### config.mk
export PLATFORM = ihp-sg13g2
export DESIGN_NAME = keypad_key_fifo_if_flat
export DESIGN_NICKNAME = d
export VERILOG_FILES = /design/src/rtl/keypad_pkg.sv /design/src/rtl/keypad_key_fifo_if_if.sv /design/src/rtl/key_fifo.sv /design/src/rtl/keypad_key_fifo_if.sv /design/src/flat_wrapper.sv
export SDC_FILE = /design/constraint.sdc
export NUM_CORES = 1
export LEC_CHECK = 0
export BUFFER_PORTS_ARGS = -buffer_cell sg13g2_buf_2
export CAP_MARGIN = 20
export CORE_MARGIN = 24
export CORE_UTILIZATION = 55
export DETAILED_ROUTE_END_ITERATION = 6
export GPL_TIMING_DRIVEN = 0
export HOLD_SLACK_MARGIN = 0.12
export PLACE_DENSITY = 0.81
export SYNTH_ARGS = -nofsm -noshare
export SYNTH_HDL_FRONTEND = slang
export SYNTH_SLANG_ARGS = --single-unit
### constraint.sdc
create_clock -name i_clk -period 3.3 [get_ports i_clk]
set_clock_uncertainty 0.15 [all_clocks]
set_input_delay 0.165 -clock i_clk [delete_from_list [all_inputs] [get_ports i_clk]]
set_output_delay 0.165 -clock i_clk [all_outputs]
set_load 0.01 [all_outputs]
### src/rtl/keypad_pkg.sv
// keypad_pkg: shared types and constants for the keypad key FIFO receive block.
//   key_code_t   4-bit key value from the scan driver
//   int_state_t  interrupt FSM states (IDLE, REQ, SERV)
//   KEY_EMPTY_RD value returned by the data port when no key is queued
package keypad_pkg;

  typedef logic [3:0] key_code_t;

  typedef enum logic [1:0] {
    IDLE = 2'd0,
    REQ  = 2'd1,
    SERV = 2'd2
  } int_state_t;

  localparam logic [7:0] KEY_EMPTY_RD  = 8'hFF;
  localparam logic [7:0] DATA_PORT_DEF = 8'h96;
  localparam logic [7:0] STAT_PORT_DEF = 8'h97;

endpackage

### src/rtl/keypad_key_fifo_if_if.sv
// keypad_key_fifo_if_if: key-event and MCU IN-port signal bundle.
//   key_evt, key_code          scan driver -> block
//   port_id, rd_strb, int_ack  MCU -> block
//   in_data, intr, ovf         block -> MCU
// modport slave is the block side, modport master the driver/MCU side.
interface keypad_key_fifo_if_if;
  import keypad_pkg::*;

  logic      key_evt;
  key_code_t key_code;
  logic [7:0] port_id;
  logic      rd_strb;
  logic      int_ack;
  logic [7:0] in_data;
  logic      intr;
  logic      ovf;

  modport master (
    output key_evt, key_code, port_id, rd_strb, int_ack,
    input  in_data, intr, ovf
  );

  modport slave (
    input  key_evt, key_code, port_id, rd_strb, int_ack,
    output in_data, intr, ovf
  );

endinterface

### src/rtl/key_fifo.sv
// key_fifo: small key-code FIFO with extra-bit pointers.
//   i_clk, i_rst_n   clock, asynchronous active-low reset
//   i_push, i_din    write request and key code
//   i_pop            read request (ignored when empty)
//   o_dout           oldest entry
//   o_full, o_empty  occupancy flags
//   o_count          number of queued entries
//   o_ovf_evt        push into a full FIFO without a pop this cycle
// Macro KPD_OVERWRITE_EN: when defined, a push into a full FIFO replaces the oldest
// entry; otherwise that push is dropped.
module key_fifo
  import keypad_pkg::*;
#(
  parameter int unsigned DEPTH = 4
) (
  input  logic      i_clk,
  input  logic      i_rst_n,
  input  logic      i_push,
  input  logic      i_pop,
  input  key_code_t i_din,
  output key_code_t o_dout,
  output logic      o_full,
  output logic      o_empty,
  output logic [4:0] o_count,
  output logic      o_ovf_evt
);

  localparam int unsigned AW = (DEPTH > 1) ? $clog2(DEPTH) : 1;
  localparam int unsigned PW = AW + 1;

  key_code_t     r_mem [DEPTH];
  logic [PW-1:0] r_wr_ptr, r_rd_ptr;
  logic [PW-1:0] w_wr_ptr_d, w_rd_ptr_d, w_count;
  logic          w_pop, w_wr_en;

  assign o_empty = (r_wr_ptr == r_rd_ptr);
  assign o_full  = (r_wr_ptr[PW-1] != r_rd_ptr[PW-1]) &&
                   (r_wr_ptr[AW-1:0] == r_rd_ptr[AW-1:0]);
  assign w_count = r_wr_ptr - r_rd_ptr;
  assign o_count = 5'(w_count);
  assign o_dout  = r_mem[r_rd_ptr[AW-1:0]];

  always_comb begin
    w_pop      = i_pop && !o_empty;
    w_wr_en    = 1'b0;
    w_wr_ptr_d = r_wr_ptr;
    w_rd_ptr_d = r_rd_ptr;
    o_ovf_evt  = 1'b0;
    if (w_pop) begin
      w_rd_ptr_d = r_rd_ptr + PW'(1);
    end
    if (i_push) begin
      // A same-cycle pop frees the slot, so a full FIFO still accepts the push.
      if (!o_full || w_pop) begin
        w_wr_en    = 1'b1;
        w_wr_ptr_d = r_wr_ptr + PW'(1);
      end else begin
        o_ovf_evt = 1'b1;
`ifdef KPD_OVERWRITE_EN
        // Drop the oldest key so the newest DEPTH keys survive.
        w_wr_en    = 1'b1;
        w_wr_ptr_d = r_wr_ptr + PW'(1);
        w_rd_ptr_d = r_rd_ptr + PW'(1);
`else
        w_wr_en    = 1'b0;
`endif
      end
    end
  end

  always_ff @(posedge i_clk or negedge i_rst_n) begin
    if (!i_rst_n) begin
      r_wr_ptr <= '0;
      r_rd_ptr <= '0;
    end else begin
      r_wr_ptr <= w_wr_ptr_d;
      r_rd_ptr <= w_rd_ptr_d;
    end
  end

  // Storage needs no reset: the pointers alone define what is valid.
  always_ff @(posedge i_clk) begin
    if (w_wr_en) begin
      r_mem[r_wr_ptr[AW-1:0]] <= i_din;
    end
  end

endmodule

### src/rtl/keypad_key_fifo_if.sv
// keypad_key_fifo_if: keypad receive side. Captures key-down edges into a FIFO, raises an
// MCU interrupt and serves key/status bytes on the MCU IN-port bus.
//   i_clk, i_rst_n  clock, asynchronous active-low reset
//   io_bus (slave)  key_evt/key_code in, port_id/rd_strb/int_ack in, in_data/intr/ovf out
//   DATA_PORT read: {4'h0, oldest key} or 8'hFF when empty; RD_STRB pops.
//   STAT_PORT read: {ovf, 2'b00, empty, count[3:0]}; RD_STRB clears ovf.
// Macro KPD_OVERWRITE_EN (in key_fifo): overwrite oldest key on overflow instead of dropping.
module keypad_key_fifo_if
  import keypad_pkg::*;
#(
  parameter int unsigned DEPTH     = 4,
  parameter logic [7:0]  DATA_PORT = DATA_PORT_DEF,
  parameter logic [7:0]  STAT_PORT = STAT_PORT_DEF
) (
  input logic               i_clk,
  input logic               i_rst_n,
  keypad_key_fifo_if_if.slave io_bus
);

  logic       r_key_prev, r_intr, r_ovf;
  int_state_t r_state, w_state_d;
  logic       w_push, w_data_sel, w_stat_sel, w_pop_req, w_pop_done, w_stat_rd;
  logic       w_full, w_empty, w_ovf_evt;
  key_code_t  w_head;
  logic [4:0] w_count;
  logic [7:0] w_in_data;

  assign w_push     = io_bus.key_evt && !r_key_prev;
  assign w_data_sel = (io_bus.port_id == DATA_PORT);
  assign w_stat_sel = (io_bus.port_id == STAT_PORT);
  assign w_pop_req  = io_bus.rd_strb && w_data_sel;
  assign w_pop_done = w_pop_req && !w_empty;
  assign w_stat_rd  = io_bus.rd_strb && w_stat_sel;

  key_fifo #(
    .DEPTH (DEPTH)
  ) u_key_fifo (
    .i_clk     (i_clk),
    .i_rst_n   (i_rst_n),
    .i_push    (w_push),
    .i_pop     (w_pop_req),
    .i_din     (io_bus.key_code),
    .o_dout    (w_head),
    .o_full    (w_full),
    .o_empty   (w_empty),
    .o_count   (w_count),
    .o_ovf_evt (w_ovf_evt)
  );

  always_comb begin
    w_in_data = 8'h00;
    if (w_data_sel) begin
      w_in_data = w_empty ? KEY_EMPTY_RD : {4'h0, w_head};
    end else if (w_stat_sel) begin
      w_in_data = {r_ovf, 2'b00, w_empty, w_count[3:0]};
    end
  end

  assign io_bus.in_data = w_in_data;
  assign io_bus.intr    = r_intr;
  assign io_bus.ovf     = r_ovf;

  always_comb begin
    w_state_d = r_state;
    case (r_state)
      IDLE:    if (!w_empty)        w_state_d = REQ;
      REQ:     if (io_bus.int_ack)  w_state_d = SERV;
      SERV:    if (w_pop_done)      w_state_d = IDLE;
      default:                      w_state_d = IDLE;
    endcase
  end

  always_ff @(posedge i_clk or negedge i_rst_n) begin
    if (!i_rst_n) begin
      r_key_prev <= 1'b0;
      r_state    <= IDLE;
      r_intr     <= 1'b0;
      r_ovf      <= 1'b0;
    end else begin
      r_key_prev <= io_bus.key_evt;
      r_state    <= w_state_d;
      // INTR lags the REQ state by one register stage; an ack drops it at once.
      r_intr     <= (r_state == REQ) && !io_bus.int_ack;
      // A same-cycle overflow beats the status-read clear.
      if (w_ovf_evt) begin
        r_ovf <= 1'b1;
      end else if (w_stat_rd) begin
        r_ovf <= 1'b0;
      end
    end
  end

  logic w_unused;
  assign w_unused = w_full;

endmodule
### src/flat_wrapper.sv
// flat-port wrapper written by rule: the top's interface ports become plain ports
module keypad_key_fifo_if_flat import keypad_pkg::*;
#(
  parameter int unsigned DEPTH     = 4,
  parameter logic [7:0]  DATA_PORT = DATA_PORT_DEF,
  parameter logic [7:0]  STAT_PORT = STAT_PORT_DEF
)
  (i_clk, i_rst_n, io_bus_key_evt, io_bus_key_code, io_bus_port_id, io_bus_rd_strb, io_bus_int_ack, io_bus_in_data, io_bus_intr, io_bus_ovf);
  keypad_key_fifo_if_if io_bus_i ();
  input logic i_clk;
  input logic i_rst_n;
  input wire logic [$bits(io_bus_i.key_evt)-1:0] io_bus_key_evt;
  input wire logic [$bits(io_bus_i.key_code)-1:0] io_bus_key_code;
  input wire logic [$bits(io_bus_i.port_id)-1:0] io_bus_port_id;
  input wire logic [$bits(io_bus_i.rd_strb)-1:0] io_bus_rd_strb;
  input wire logic [$bits(io_bus_i.int_ack)-1:0] io_bus_int_ack;
  output wire logic [$bits(io_bus_i.in_data)-1:0] io_bus_in_data;
  output wire logic [$bits(io_bus_i.intr)-1:0] io_bus_intr;
  output wire logic [$bits(io_bus_i.ovf)-1:0] io_bus_ovf;
  assign io_bus_i.key_evt = io_bus_key_evt;
  assign io_bus_i.key_code = io_bus_key_code;
  assign io_bus_i.port_id = io_bus_port_id;
  assign io_bus_i.rd_strb = io_bus_rd_strb;
  assign io_bus_i.int_ack = io_bus_int_ack;
  assign io_bus_in_data = io_bus_i.in_data;
  assign io_bus_intr = io_bus_i.intr;
  assign io_bus_ovf = io_bus_i.ovf;
  keypad_key_fifo_if #(.DEPTH(DEPTH), .DATA_PORT(DATA_PORT), .STAT_PORT(STAT_PORT)) u_core (.i_clk(i_clk), .i_rst_n(i_rst_n), .io_bus(io_bus_i));
endmodule
Yosys cells after proc, flatten, opt, wreduce, memory -nomap -nowiden
Memories as Yosys holds them, arrays and structs flattened.
Index checks and enable logic that the tools add are counted.
Widths: inputs -> output; s select.
- mux-type cells: 15
- add/sub/neg operators: 3
- reductions and logical operators: 15
- equal/unequal tests: 10
- $lt $le $gt $ge: 0
- bitwise gates (word level): 0
- shifts and indexed selects: 0
- div/mod/pow operators: 0
- multiply operators: 0
- operator list (cell ; number):
    $mux 8 ; 3
    $eq 8x8->1 const B ; 2
    $mux 1 ; 8
    $add 3x1->3 const B ; 2
    $logic_and 1x1->1 ; 6
    $mux 2 ; 3
    $ne 2x2->1 const B ; 3
    $pmux 2 s3 ; 1
    $logic_not 1->1 ; 4
    $eq 3x3->1 ; 1
    $reduce_and 3->1 ; 1
    $sub 3x3->3 ; 1
    $eq 2x1->1 const B ; 1
    $eq 2x2->1 ; 1
    $eq 2x2->1 const B ; 1
    $logic_not 2->1 ; 1
    $reduce_and 2->1 ; 1
    $reduce_bool 2->1 ; 1
    $logic_or 1x1->1 ; 1
    $ne 1x1->1 ; 1
- register bits: 11
- output and inout port bits: 10
- word-level logic and storage cells: 50
- latch bits: 0
- memories: 1
- RAM bits: 16
- memory bits (read-only): 0
- memories (name ; words ; bits a word ; rd ports ; clocked after memory_dff ; wr ports ; RTL line ; text):
    u_core.u_key_fifo.r_mem ; 4 ; 4 ; 1 ; 0 ; 1 ; key_fifo.sv:31 ; key_code_t r_mem [DEPTH];

Longest topological paths before layout
Gate-level depths: netlist of the first run.
- depth in word-level cells: 8
- gate-level depth with buffers: 7
- depth with buffers taken out: 5

Modules after synthesis
A second synthesis of the first run with hierarchy kept.
- cell total of the unflattened synthesis: 130
- area, all modules: 2629.0 µm²
- by module, submodules not included (module ; cells each ; area each (µm²) ; instances ; seq. area each (µm²)):
    key_fifo ; 83 ; 2019.4 ; 1 ; 1077.8
    keypad_key_fifo_if ; 47 ; 609.6 ; 1 ; 244.9

Worst setup path before layout of the first run
Ideal clock, no wire load.
- path kind: input to register
- start point: input port io_bus_port_id[3]
- end point: memory u_core.u_key_fifo.r_mem[0][0] (netlist bit)
- path buffers: 2
- path slack: 1849 ps
- arrival time: 1179 ps
- data required time: 3028 ps
- cell stages on the path: 7
- library setup time: 122 ps
- path through: nand2b_1 -> or4_1 -> buf_4 -> o21ai_1 -> and4_1 -> buf_1 -> mux2_1
- cells in the longest elaborated chain, start to end: 8
- RTL lines (element ; RTL line ; text):
    from (decl) ; flat_wrapper.sv:14 ; input wire logic [$bits(io_bus_i.port_id)-1:0] io_bus_port_id;
    $eq 8x8->1 ; keypad_key_fifo_if.sv:29 ; assign w_data_sel = (io_bus.port_id == DATA_PORT);
    $logic_and 1x1->1 ; keypad_key_fifo_if.sv:31 ; assign w_pop_req = io_bus.rd_strb && w_data_sel;
    $logic_and 1x1->1 ; key_fifo.sv:44 ; w_pop = i_pop && !o_empty;
    $logic_or 1x1->1 ; key_fifo.sv:54 ; if (!o_full || w_pop) begin
    $mux 1 ; key_fifo.sv:54 ;
    $mux 1 ; key_fifo.sv:52 ; if (i_push) begin
    $mux 1 ; key_fifo.sv:83 ; if (w_wr_en) begin
    $mux 1 (not written as such) ; key_fifo.sv:84 ; r_mem[r_wr_ptr[AW-1:0]] <= i_din;
    to (decl) ; key_fifo.sv:31 ;
Every way passes these cells.

Final worst setup path of the first run
- start point: register u_core.u_key_fifo.r_rd_ptr[0]
- end point: memory u_core.u_key_fifo.r_mem[2][0] (netlist bit)
- cells in the longest elaborated chain, start to end: 8
- RTL lines (element ; RTL line ; text):
    from (decl) ; key_fifo.sv:32 ; logic [PW-1:0] r_wr_ptr, r_rd_ptr;
    from (signal assigned) ; key_fifo.sv:77 ; r_rd_ptr <= w_rd_ptr_d;
    $eq 3x3->1 or $eq 2x2->1 (tied branches) ; key_fifo.sv:36, key_fifo.sv:38 ;
    $logic_not 1->1 or $logic_and 1x1->1 (tied branches) ; key_fifo.sv:44, key_fifo.sv:37 ;
    $logic_and 1x1->1 or $logic_not 1->1 (tied branches) ; key_fifo.sv:44, key_fifo.sv:54 ;
    $logic_or 1x1->1 (*) ; key_fifo.sv:54 ;
    $mux 1 (*) ; key_fifo.sv:54 ;
    $mux 1 (*) ; key_fifo.sv:52 ;
    $mux 1 (*) ; key_fifo.sv:83 ;
    $mux 1 (not written as such) (*) ; key_fifo.sv:84 ;
Every way passes the cells marked *; elsewhere a longest branch is shown, timed or not.

==> run_results.csv, run 1 <==
group,metric,value,unit
job,drv_cap,0,
sta,drv_fanout,0,
synth,syn-instance-count,122,
cts,cts.sinks,27,
layout,final_common_cell,"buf_2",
critical_path,crit_family,"simple AND/OR/NAND/NOR gates",
placement,dpl.hpwl,3600,um
grt,antenna_found_initial,0,
cts,tritoncts,"done",
cts,insertion_delay,0.20,ns
pwr,irDropWorstVdd,3.66,mV
pwr,power,1.03,mW
sta,finalCritPeriodShare,0.593,
sta,fmax,511,MHz
cts,htreeDepth,2,
synth,yosys.area.top_type_share,0.531,
synth,ys_ff_latch,27,
critical_path,start_kind,"register",
sta,hold_slack,0.159,ns
layout,n_antenna_cell,0,
sta,rsz0062_at_grt,"false",
pwr,leakage,97.7,nW
sta,layout_min_cycle_time,1.96,ns
floorplanning,die_area,0.0133,mm2
drt,postRouteWirelength,4610,um
layout,layout_common_cells,"32 x buf_2, 27 x dfrbpq_1, 16 x mux2_1, 16 x tiehi, 10 x nor3_1",
synth,syn_area_per_cell,20.4,um2
critical_path,required,3.23,ns
grt,grt_pass1_vias,1100,
drt,firstDrtPassIters,4,
placement,gp_congestion,0.577,
synth,synth_area_leaders,"dfrbpq_1 53%, mux2_1 12%, mux4_1 6.1%, xnor2_1 4.1%, nor3_1 3.6%",
sta,final-hold-violation-count,0,
grt,grt_pass1_wl,7380,um
sta,tightest_slew,0.424,ns
cts,clk_pin_slew_worst_paths,0.08,ns
critical_path,end_kind,"register",
drt,detail-route-antenna-nets,0,
layout,multi_input_area,0.00106,mm2
layout,area_growth,22.7,%
synth,synth_top_flop_cell,"dfrbpq_1",
run_status,status,"completed",
synth,yosysTopAreaCell,"dfrbpq_1",
floorplanning,fp.dieH,115,um
sta,postLayoutSetupSlackWorst,1.34,ns
drt,drt_iter0_markers,79,
critical_path,critPathMaxStageDelay,0.45,ns
floorplanning,rows,17,
floorplanning,start_util,0.576,
cts,cts_buffers,5,
floorplanning,core_area,0.00432,mm2
grt,track_usage,0.0487,
floorplanning,taps,0,
drt,wl_per_cell,25.5,um
cts,ctsRootBufferMaster,"buf_2",
worst_hold_path,worst_hold_path_type,"reg2reg",
critical_path,cp_cell_sequence,"buf_4 > buf_1 > xor2_1 > nor3_1 > o21ai_1 > nand4_1 > mux2_1",
pwr,p_per_area,337,mW/mm2
cts,postCtsSetupRepairBufs,0,
layout,nets,199,
sta,slew_headroom,0.831,
synth,netlist_area,0.00249,mm2
drt,avgViaCountPerCell,5.79,
critical_path,critical_path_buf_inv_count,2,
synth,synth_seq_area_share,0.531,
floorplanning,die-width,115,um
layout,ff_latch_area,0.00132,mm2
grt,grt_max_degree,9,
placement,port_buffers,26,
synth,ys_types,26,
layout,fillers,204,
drt,dr_total_vias,1048,
synth,ys_warn_count,1,
placement,dp_slack,1.39,ns
sta,setup_viol_count_final,0,
cts,post_cts_resized,0,
cts,cts_max_path_buffers,2,
sta,drv_slew,0,
grt,grt_overflow_total,0,
critical_path,critPathSlowestCell,"nand4_1",
sta,setup-tns-final,0,ns
critical_path,cp.arrival,1.89,ns
critical_path,critPathKind,"reg2reg",
layout,layout-drive-gt1-share,0.193,
critical_path,crit_fanout,8,
floorplanning,io_pins,27,
drt,drcViolationCount,0,
routing by layer:
metal | GRT usage | routed length (um) | up-vias
Metal2 | 0.126 | 2460 | 472
Metal5 | 0 | 13 | -
Metal1 | - | - | 551
Metal3 | 0.0749 | 2010 | 23
Metal4 | 0 | 123 | 2
cell families after synthesis:
logic type	Yosys count	share of synthesized area
AND/OR/NAND/NOR	40	0.147
flip-flops	27	0.531
multiplexers	20	0.178
buffers and inverters	13	0.0394
XOR/XNOR	11	0.0641
AO/OA/AOI/OAI	10	0.0379
other	1	0.00292
cell usage after synthesis (2+ instances only):
master and n:
xnor2_1 7, a21oi_1 4, mux4_1 4, o21ai_1 5, nand3_1 4, xor2_1 4
buf_1 3, dfrbpq_1 27, inv_1 7, nand4_1 3, mux2_1 16, nand2b_1 2
nor2_1 7, nor3_1 10, nand2_1 7, buf_4 2
flip-flops by register name (all words and copies together), names as in the netlist:
name	count
u_core.u_key_fifo.r_mem	16
u_core.u_key_fifo.r_rd_ptr	3
u_core.u_key_fifo.r_wr_ptr	3
u_core.r_state	2
u_core.io_bus.intr	1
u_core.io_bus.ovf	1
u_core.r_key_prev	1
through the flow:
step	instance area, um2	util	cells
global placement	2830	0.656	163
detailed placement	2860	0.661	166
finish	3050	0.707	181
floorplan	2600	-	137
global route	3050	0.707	181
CTS	3050	0.707	181
timing repair:
item	in CTS	in global routing
hold buffers	9	0
setup endpoints to repair	0	0
hold endpoints to repair	25	0
where the power goes:
group	switching (mW)	total [mW]	internal, mW
clock	0.0638	0.0954	0.0315
combinational	0.104	0.247	0.143
sequential	0.0608	0.687	0.626
total	0.229	1.03	0.800
worst reg2reg max path: stages, from the launching register on:
cell      delay (ns)
dfrbpq_1        0.19
buf_4           0.09
buf_1           0.24
xor2_1          0.24
nor3_1          0.10
o21ai_1         0.14
nand4_1         0.45
mux2_1          0.23
path summary, 6_finish.rpt:
path                                                           start                                        end  slack (ns)  depth (start not counted)
setup / recovery           u_core.u_key_fifo.r_rd_ptr[0]$_DFFE_PN0P_    u_core.u_key_fifo.r_mem[2][0]$_DFFE_PP_        1.34                          7
max in group asynchronous                                    i_rst_n              u_core.r_state[0]$_DFFE_PN0P_        2.31                          3
min in group asynchronous                                    i_rst_n  u_core.u_key_fifo.r_rd_ptr[1]$_DFFE_PN0P_        0.38                          2
hold / removal                         u_core.r_state[1]$_DFFE_PN0P_               u_core.io_bus.intr$_DFF_PN0_        0.16                          1
setup reg to reg           u_core.u_key_fifo.r_rd_ptr[0]$_DFFE_PN0P_    u_core.u_key_fifo.r_mem[2][0]$_DFFE_PP_        1.34                          7
hold reg to reg                        u_core.r_state[1]$_DFFE_PN0P_               u_core.io_bus.intr$_DFF_PN0_        0.16                          1
final cells by class:
cell class,instances,share of cell area
plain buffers,6,0.0196
clock buffers,5,0.0149
inverters,7,0.0125
multi-input cells,81,0.348
clock inverters,1,0.00178
flip-flops and latches,27,0.433
repair buffers,38,0.133
tie cells,16,0.0380
No activity file was read; power rests on OpenSTA's default activity.
==> run 2, diff against run 1 <==
==> constraint.sdc (replaced) <==
create_clock -name i_clk -period 1.85 [get_ports i_clk]
set_clock_uncertainty 0.15 [all_clocks]
set_input_delay 0.0925 -clock i_clk [delete_from_list [all_inputs] [get_ports i_clk]]
set_output_delay 0.0925 -clock i_clk [all_outputs]
set_load 0.01 [all_outputs]
==> run 2 against run 1 <==
Utilization is 2.1 points higher; setup slack worse by 1.2 ns; first-iteration DRC count is 19% higher; non-clock buffer count is 10 higher; power is 81% higher; worst hold slack worse by 0.00081 ns; cell area is 2.9% higher.
==> run_results.csv, run 2 (synthesized netlist as in run 1, its figures left out) <==
group,metric,value,unit
layout,fillers,199,
grt,track_usage,0.0490,
pwr,power,1.87,mW
layout,layout-drive-gt1-share,0.199,
placement,dp_slack,-0.0459,ns
critical_path,r2r-end,"u_core.u_key_fifo.r_mem[3][3]$_DFFE_PP_",
floorplanning,die-width,115,um
grt,grt_pass1_vias,1153,
sta,finalCritPeriodShare,0.941,
sta,postLayoutSetupSlackWorst,0.109,ns
cts,cts.sinks,27,
pwr,irDropWorstVdd,6.02,mV
sta,slew_headroom,0.878,
layout,nets,209,
sta,final-hold-violation-count,0,
critical_path,critPathSlowestCell,"o21ai_1",
worst_hold_path,hp-start,"u_core.r_state[1]$_DFFE_PN0P_",
layout,design_area,0.00314,mm2
grt,grt_max_degree,9,
placement,gp_congestion,0.577,
grt,grt_overflow_total,0,
critical_path,r2r-start,"u_core.u_key_fifo.r_rd_ptr[0]$_DFFE_PN0P_",
worst_hold_path,hold_path_depth,1,
critical_path,start_kind,"register",
cts,htreeDepth,2,
layout,final_cells,191,
sta,tightest_slew,0.306,ns
drt,postRouteWirelength,4600,um
floorplanning,taps,0,
pwr,leakage,92.9,nW
critical_path,critPathMaxStageDelay,0.21,ns
grt,antenna_found_initial,0,
floorplanning,die_area,0.0133,mm2
sta,fmax,574,MHz
worst_hold_path,holdPathEnd,"u_core.io_bus.intr$_DFF_PN0_",
cts,cts_buffers,5,
floorplanning,io_pins,27,
layout,layout_common_cells,"33 x buf_2, 27 x dfrbpq_1, 16 x mux2_1, 16 x tiehi, 13 x buf_1",
drt,detail-route-antenna-nets,0,
sta,setup_viol_count_final,0,
critical_path,required,1.79,ns
floorplanning,core_area,0.00432,mm2
drt,drt_iter0_markers,94,
critical_path,rr_worst_depth,8,
job,drv_cap,0,
run_status,status,"completed",
pwr,p_per_area,594,mW/mm2
sta,drv_fanout,0,
critical_path,ff2ff_setup_slack,0.11,ns
grt,grt_pass1_wl,7500,um
critical_path,crit_fanout,8,
critical_path,end_kind,"register",
floorplanning,fp.dieH,115,um
sta,hold_slack,0.158,ns
worst_hold_path,worst_hold_path_type,"reg2reg",
layout,n_antenna_cell,0,
cts,clk_pin_slew_worst_paths,0.08,ns
sta,setup-tns-final,0,ns
sta,layout_min_cycle_time,1.74,ns
cts,ctsRootBufferMaster,"buf_2",
critical_path,cp_cell_sequence,"buf_4 > buf_2 > xor2_1 > nor3_1 > o21ai_1 > nand4_1 > buf_1 > mux2_1",
cts,tritoncts,"done",
layout,largest_reg_flops,16,
layout,area_growth,26.2,%
placement,place_inst,166,
cts,cts_max_path_buffers,2,
floorplanning,start_util,0.576,
drt,dr_total_vias,1091,
cts,insertion_delay,0.20,ns
layout,final_common_cell,"buf_2",
sta,drv_slew,0,
sta,rsz0062_at_grt,"false",
critical_path,cp.arrival,1.68,ns
critical_path,critPathKind,"reg2reg",
placement,port_buffers,26,
drt,firstDrtPassIters,4,
critical_path,critical_path_buf_inv_count,3,
drt,avgViaCountPerCell,5.71,
critical_path,crit_family,"buffers and inverters",
placement,dpl_cell_area,0.00286,mm2
drt,drcViolationCount,0,
floorplanning,rows,17,
placement,dpl.hpwl,3600,um
drt,wl_per_cell,24.1,um
layout,fin_util,0.728,
run 2: changes by cell type in the layout (fill, tap and decap cells not counted), sizes merged:
cell / before / now
buf: 40 / 50
run 2: per-layer routing:
metal,GRT usage,up-vias,routed length [um]
Metal5,0,-,0
Metal4,0,0,139
Metal3,0.0757,33,2050
Metal2,0.126,487,2400
Metal1,-,571,-
run 2: final cells by class:
cell class                 count  area, um2  area share
sequential                    27       1320       0.421
multi-input combinational     81       1060       0.338
timing repair buffer          48        494       0.157
tie                           16        116      0.0370
buffer                         6       59.9      0.0191
clock buffer                   5       45.4      0.0144
inverter                       7       38.1      0.0121
clock inverter                 1       5.44     0.00173
run 2: where the power goes:
group          internal (mW)  switching, mW
logic                  0.278          0.195
registers               1.12          0.107
clock network         0.0561          0.114
run 2: how the worst max path moves through the flow:
stage                     cells after the start                                 startpoint                                         to
after global routing                          8  u_core.u_key_fifo.r_rd_ptr[0]$_DFFE_PN0P_  u_core.u_key_fifo.r_rd_ptr[2]$_DFFE_PN0P_
final                                         8  u_core.u_key_fifo.r_rd_ptr[0]$_DFFE_PN0P_    u_core.u_key_fifo.r_mem[3][3]$_DFFE_PP_
after detailed placement                      7  u_core.u_key_fifo.r_rd_ptr[0]$_DFFE_PN0P_    u_core.u_key_fifo.r_mem[2][0]$_DFFE_PP_
after global placement                        7                          io_bus_port_id[3]    u_core.u_key_fifo.r_mem[2][0]$_DFFE_PP_
after floorplan                               7                          io_bus_port_id[3]    u_core.u_key_fifo.r_mem[0][0]$_DFFE_PP_
after CTS                                     8  u_core.u_key_fifo.r_rd_ptr[0]$_DFFE_PN0P_    u_core.u_key_fifo.r_mem[0][1]$_DFFE_PP_
run 2: repair_timing:
item                                   4_1_cts  5_1_grt
endpoints found under the hold margin       29        0
cloned                                       0        0
pin swaps                                    3        0
setup buffers                               10        0
hold buffers                                 9        0
gates resized for setup                      0        1
setup endpoints to repair                    9       27
run 2: worst reg2reg max path, stage delays in order, from the launching register on:
cell      delay [ns]
dfrbpq_1        0.19
buf_4           0.09
buf_2           0.17
xor2_1          0.16
nor3_1          0.16
o21ai_1         0.21
nand4_1         0.09
buf_1           0.19
mux2_1          0.20
==> run 3, diff against run 2 <==
--- a/config.mk
+++ b/config.mk
@@ -8,11 +8,11 @@
 export BUFFER_PORTS_ARGS = -buffer_cell sg13g2_buf_2
 export CAP_MARGIN = 20
 export CORE_MARGIN = 24
-export CORE_UTILIZATION = 55
+export CORE_UTILIZATION = 50
 export DETAILED_ROUTE_END_ITERATION = 6
 export GPL_TIMING_DRIVEN = 0
 export HOLD_SLACK_MARGIN = 0.12
-export PLACE_DENSITY = 0.81
+export PLACE_DENSITY = 0.77
 export SYNTH_ARGS = -nofsm -noshare
 export SYNTH_HDL_FRONTEND = slang
 export SYNTH_SLANG_ARGS = --single-unit
==> constraint.sdc (replaced) <==
create_clock -name i_clk -period 1.6 [get_ports i_clk]
set_clock_uncertainty 0.15 [all_clocks]
set_input_delay 0.08 -clock i_clk [delete_from_list [all_inputs] [get_ports i_clk]]
set_output_delay 0.08 -clock i_clk [all_outputs]
set_load 0.01 [all_outputs]
==> run 3 against run 2 <==
Critical path depth is 1 higher; sequential power is 16% higher; wire length is 4.4% higher; clock power is 49% higher; utilization is 4.3 points lower; sequential share of layout area is 1.9 points lower; setup slack worse by 0.064 ns.
==> run_results.csv, run 3 (synthesized netlist as in run 1, its figures left out) <==
group,metric,value,unit
run_status,status,"completed",
layout,fillers,228,
pwr,switching_share,0.222,
layout,largest_reg_flops,16,
pwr,leakage,116,nW
sta,fmax,643,MHz
job,drv_cap,0,
pwr,power_frac_clock,0.112,
worst_hold_path,worst_hold_path_type,"reg2reg",
layout,area_growth,32.1,%
pwr,p_sw,504,uW
layout,n_antenna_cell,0,
pwr,seqPwrFrac,0.628,
layout,multi_input_area,0.00108,mm2
critical_path,critPathSlowestCell,"dlygate4sd3_1",
drt,avgViaCountPerCell,5.63,
placement,gp_congestion,0.567,
drt,postRouteWirelength,4800,um
critical_path,crit_family,"buffers and inverters",
grt,track_usage,0.0472,
sta,final-hold-violation-count,0,
layout,final_common_cell,"buf_2",
critical_path,ff2ff_setup_slack,0.05,ns
cts,clk_pin_slew_worst_paths,0.05,ns
critical_path,critPathKind,"in2reg",
cts,cts_max_path_buffers,2,
sta,drv_slew,0,
grt,grt_pass1_wl,7190,um
critical_path,crit_fanout,8,
placement,port_buffers,26,
critical_path,r2r-start,"u_core.u_key_fifo.r_rd_ptr[0]$_DFFE_PN0P_",
worst_hold_path,hp-start,"u_core.r_state[1]$_DFFE_PN0P_",
cts,cts_buffers,5,
floorplanning,rows,18,
placement,dp_slack,-0.294,ns
drt,drcViolationCount,0,
layout,ff_latch_area,0.00132,mm2
placement,dpl.hpwl,3460,um
cts,htreeDepth,2,
floorplanning,io_pins,27,
critical_path,end_kind,"register",
drt,firstDrtPassIters,4,
layout,layout-drive-gt1-share,0.216,
floorplanning,taps,0,
sta,layout_min_cycle_time,1.55,ns
layout,fin_util,0.685,
floorplanning,start_util,0.519,
critical_path,required,1.53,ns
critical_path,crit_top_cell,"buf_2",
layout,layout_common_cells,"29 x buf_2, 27 x dfrbpq_1, 20 x buf_1, 16 x mux2_1, 16 x tiehi",
sta,setup_viol_count_final,0,
sta,drv_fanout,0,
critical_path,cp.arrival,1.48,ns
pwr,internal-power,1.76,mW
sta,tightest_slew,0.271,ns
cts,cts.sinks,27,
critical_path,r2r-end,"u_core.u_key_fifo.r_mem[1][2]$_DFFE_PP_",
floorplanning,core_area,0.00480,mm2
pwr,p_per_area,689,mW/mm2
sta,postLayoutSetupSlackWorst,0.0452,ns
grt,antenna_found_initial,0,
sta,finalCritPeriodShare,0.972,
critical_path,critical_path_buf_inv_count,5,
critical_path,cp_cell_sequence,"dlygate4sd3_1 > buf_2 > inv_2 > nand2_2 > o21ai_1 > buf_1 > nand4_1 > buf_2 > mux2_1",
drt,dr_total_vias,1121,
floorplanning,die-width,119,um
cts,tritoncts,"done",
critical_path,start_kind,"primary input",
grt,grt_overflow_total,0,
worst_hold_path,hold_path_depth,1,
sta,slew_headroom,0.892,
pwr,irDropWorstVdd,4.55,mV
drt,detail-route-antenna-nets,0,
floorplanning,fp.dieH,119,um
drt,drt_iter0_markers,53,
critical_path,critPathMaxStageDelay,0.36,ns
worst_hold_path,holdPathEnd,"u_core.io_bus.intr$_DFF_PN0_",
pwr,combPwrFrac,0.260,
grt,grt_max_degree,9,
drt,wl_per_cell,24.1,um
layout,nets,217,
cts,ctsRootBufferMaster,"buf_4",
floorplanning,die_area,0.0141,mm2
critical_path,rr_worst_depth,9,
grt,grt_pass1_vias,1103,
cts,insertion_delay,0.20,ns
run 3: cell count changes in the layout (fill, tap and decap cells not counted):
cell     previous run  this run
inv_2               0         1
buf_2              33        29
buf_4               4         7
inv_1               8         7
nand2_2             0         1
buf_8               0         1
nand2_1             7         6
nor3_1             10         8
buf_16              0         1
buf_1              13        20
nor3_2              1         3
run 3: worst max path at each step:
stage	startpoint	end	slack, ns	cells after the start
after floorplan	u_core.u_key_fifo.r_rd_ptr[1]$_DFFE_PN0P_	u_core.u_key_fifo.r_mem[0][0]$_DFFE_PP_	0.22	7
after global placement	io_bus_port_id[3]	u_core.u_key_fifo.r_mem[1][2]$_DFFE_PP_	-0.04	7
after detailed placement	u_core.u_key_fifo.r_rd_ptr[0]$_DFFE_PN0P_	u_core.u_key_fifo.r_mem[1][1]$_DFFE_PP_	-0.29	7
after CTS	u_core.u_key_fifo.r_rd_ptr[0]$_DFFE_PN0P_	u_core.u_key_fifo.r_mem[3][2]$_DFFE_PP_	0.03	8
after global routing	io_bus_port_id[0]	u_core.u_key_fifo.r_mem[1][2]$_DFFE_PP_	-0.07	9
final	io_bus_port_id[0]	u_core.u_key_fifo.r_mem[1][2]$_DFFE_PP_	0.05	9
run 3: cell type report:
type	count	share of cell area
tie	16	0.0353
timing repair buffer	57	0.178
buffer	5	0.0204
clock inverter	1	0.00165
multi-input combinational	81	0.328
inverter	7	0.0121
sequential	27	0.402
clock buffer	5	0.0221
run 3: per-stage QoR:
step / power, mW / instances / TNS [ns] / cell area (um2) / hold slack, ns
after floorplan: 1.78 / 137 / 0 / 2600 / -0.0378
after global placement: 1.89 / 163 / -0.280 / 2830 / 0.0280
after detailed placement: 1.92 / 166 / -3.93 / 2860 / 0.0323
after CTS: 2.23 / 191 / 0 / 3170 / 0.154
after global routing: 2.38 / 199 / -0.425 / 3290 / 0.176
final: 2.27 / 199 / 0 / 3290 / 0.160
run 3: worst reg2reg max path, stage delays in order, from the launching register on:
cell      delay, ns
dfrbpq_1       0.19
buf_8          0.08
buf_16         0.07
xor2_1         0.18
nor3_2         0.10
o21ai_1        0.11
buf_1          0.12
nand4_1        0.16
buf_2          0.14
mux2_1         0.14
run 3: routing by layer:
metal   GRT usage  wire (um)
Metal2      0.126       2620
Metal3     0.0694       2070
Metal4          0        109
Metal5          0          0
run 3: power groups by stage:
stage	Combinational (mW)	Clock (mW)	Sequential (mW)
floorplan	0.382	0	1.40
detailed placement	0.490	0	1.43
finish	0.590	0.253	1.42
global placement	0.466	0	1.42
global route	0.647	0.289	1.45
CTS	0.543	0.262	1.42
run 3: timing repair:
action                                 CTS  global route
setup endpoints to repair               28            24
resized for setup                        2             8
setup buffers                           11             8
hold buffers                             9             0
endpoints found under the hold margin   29             0
pin swaps                                3             4
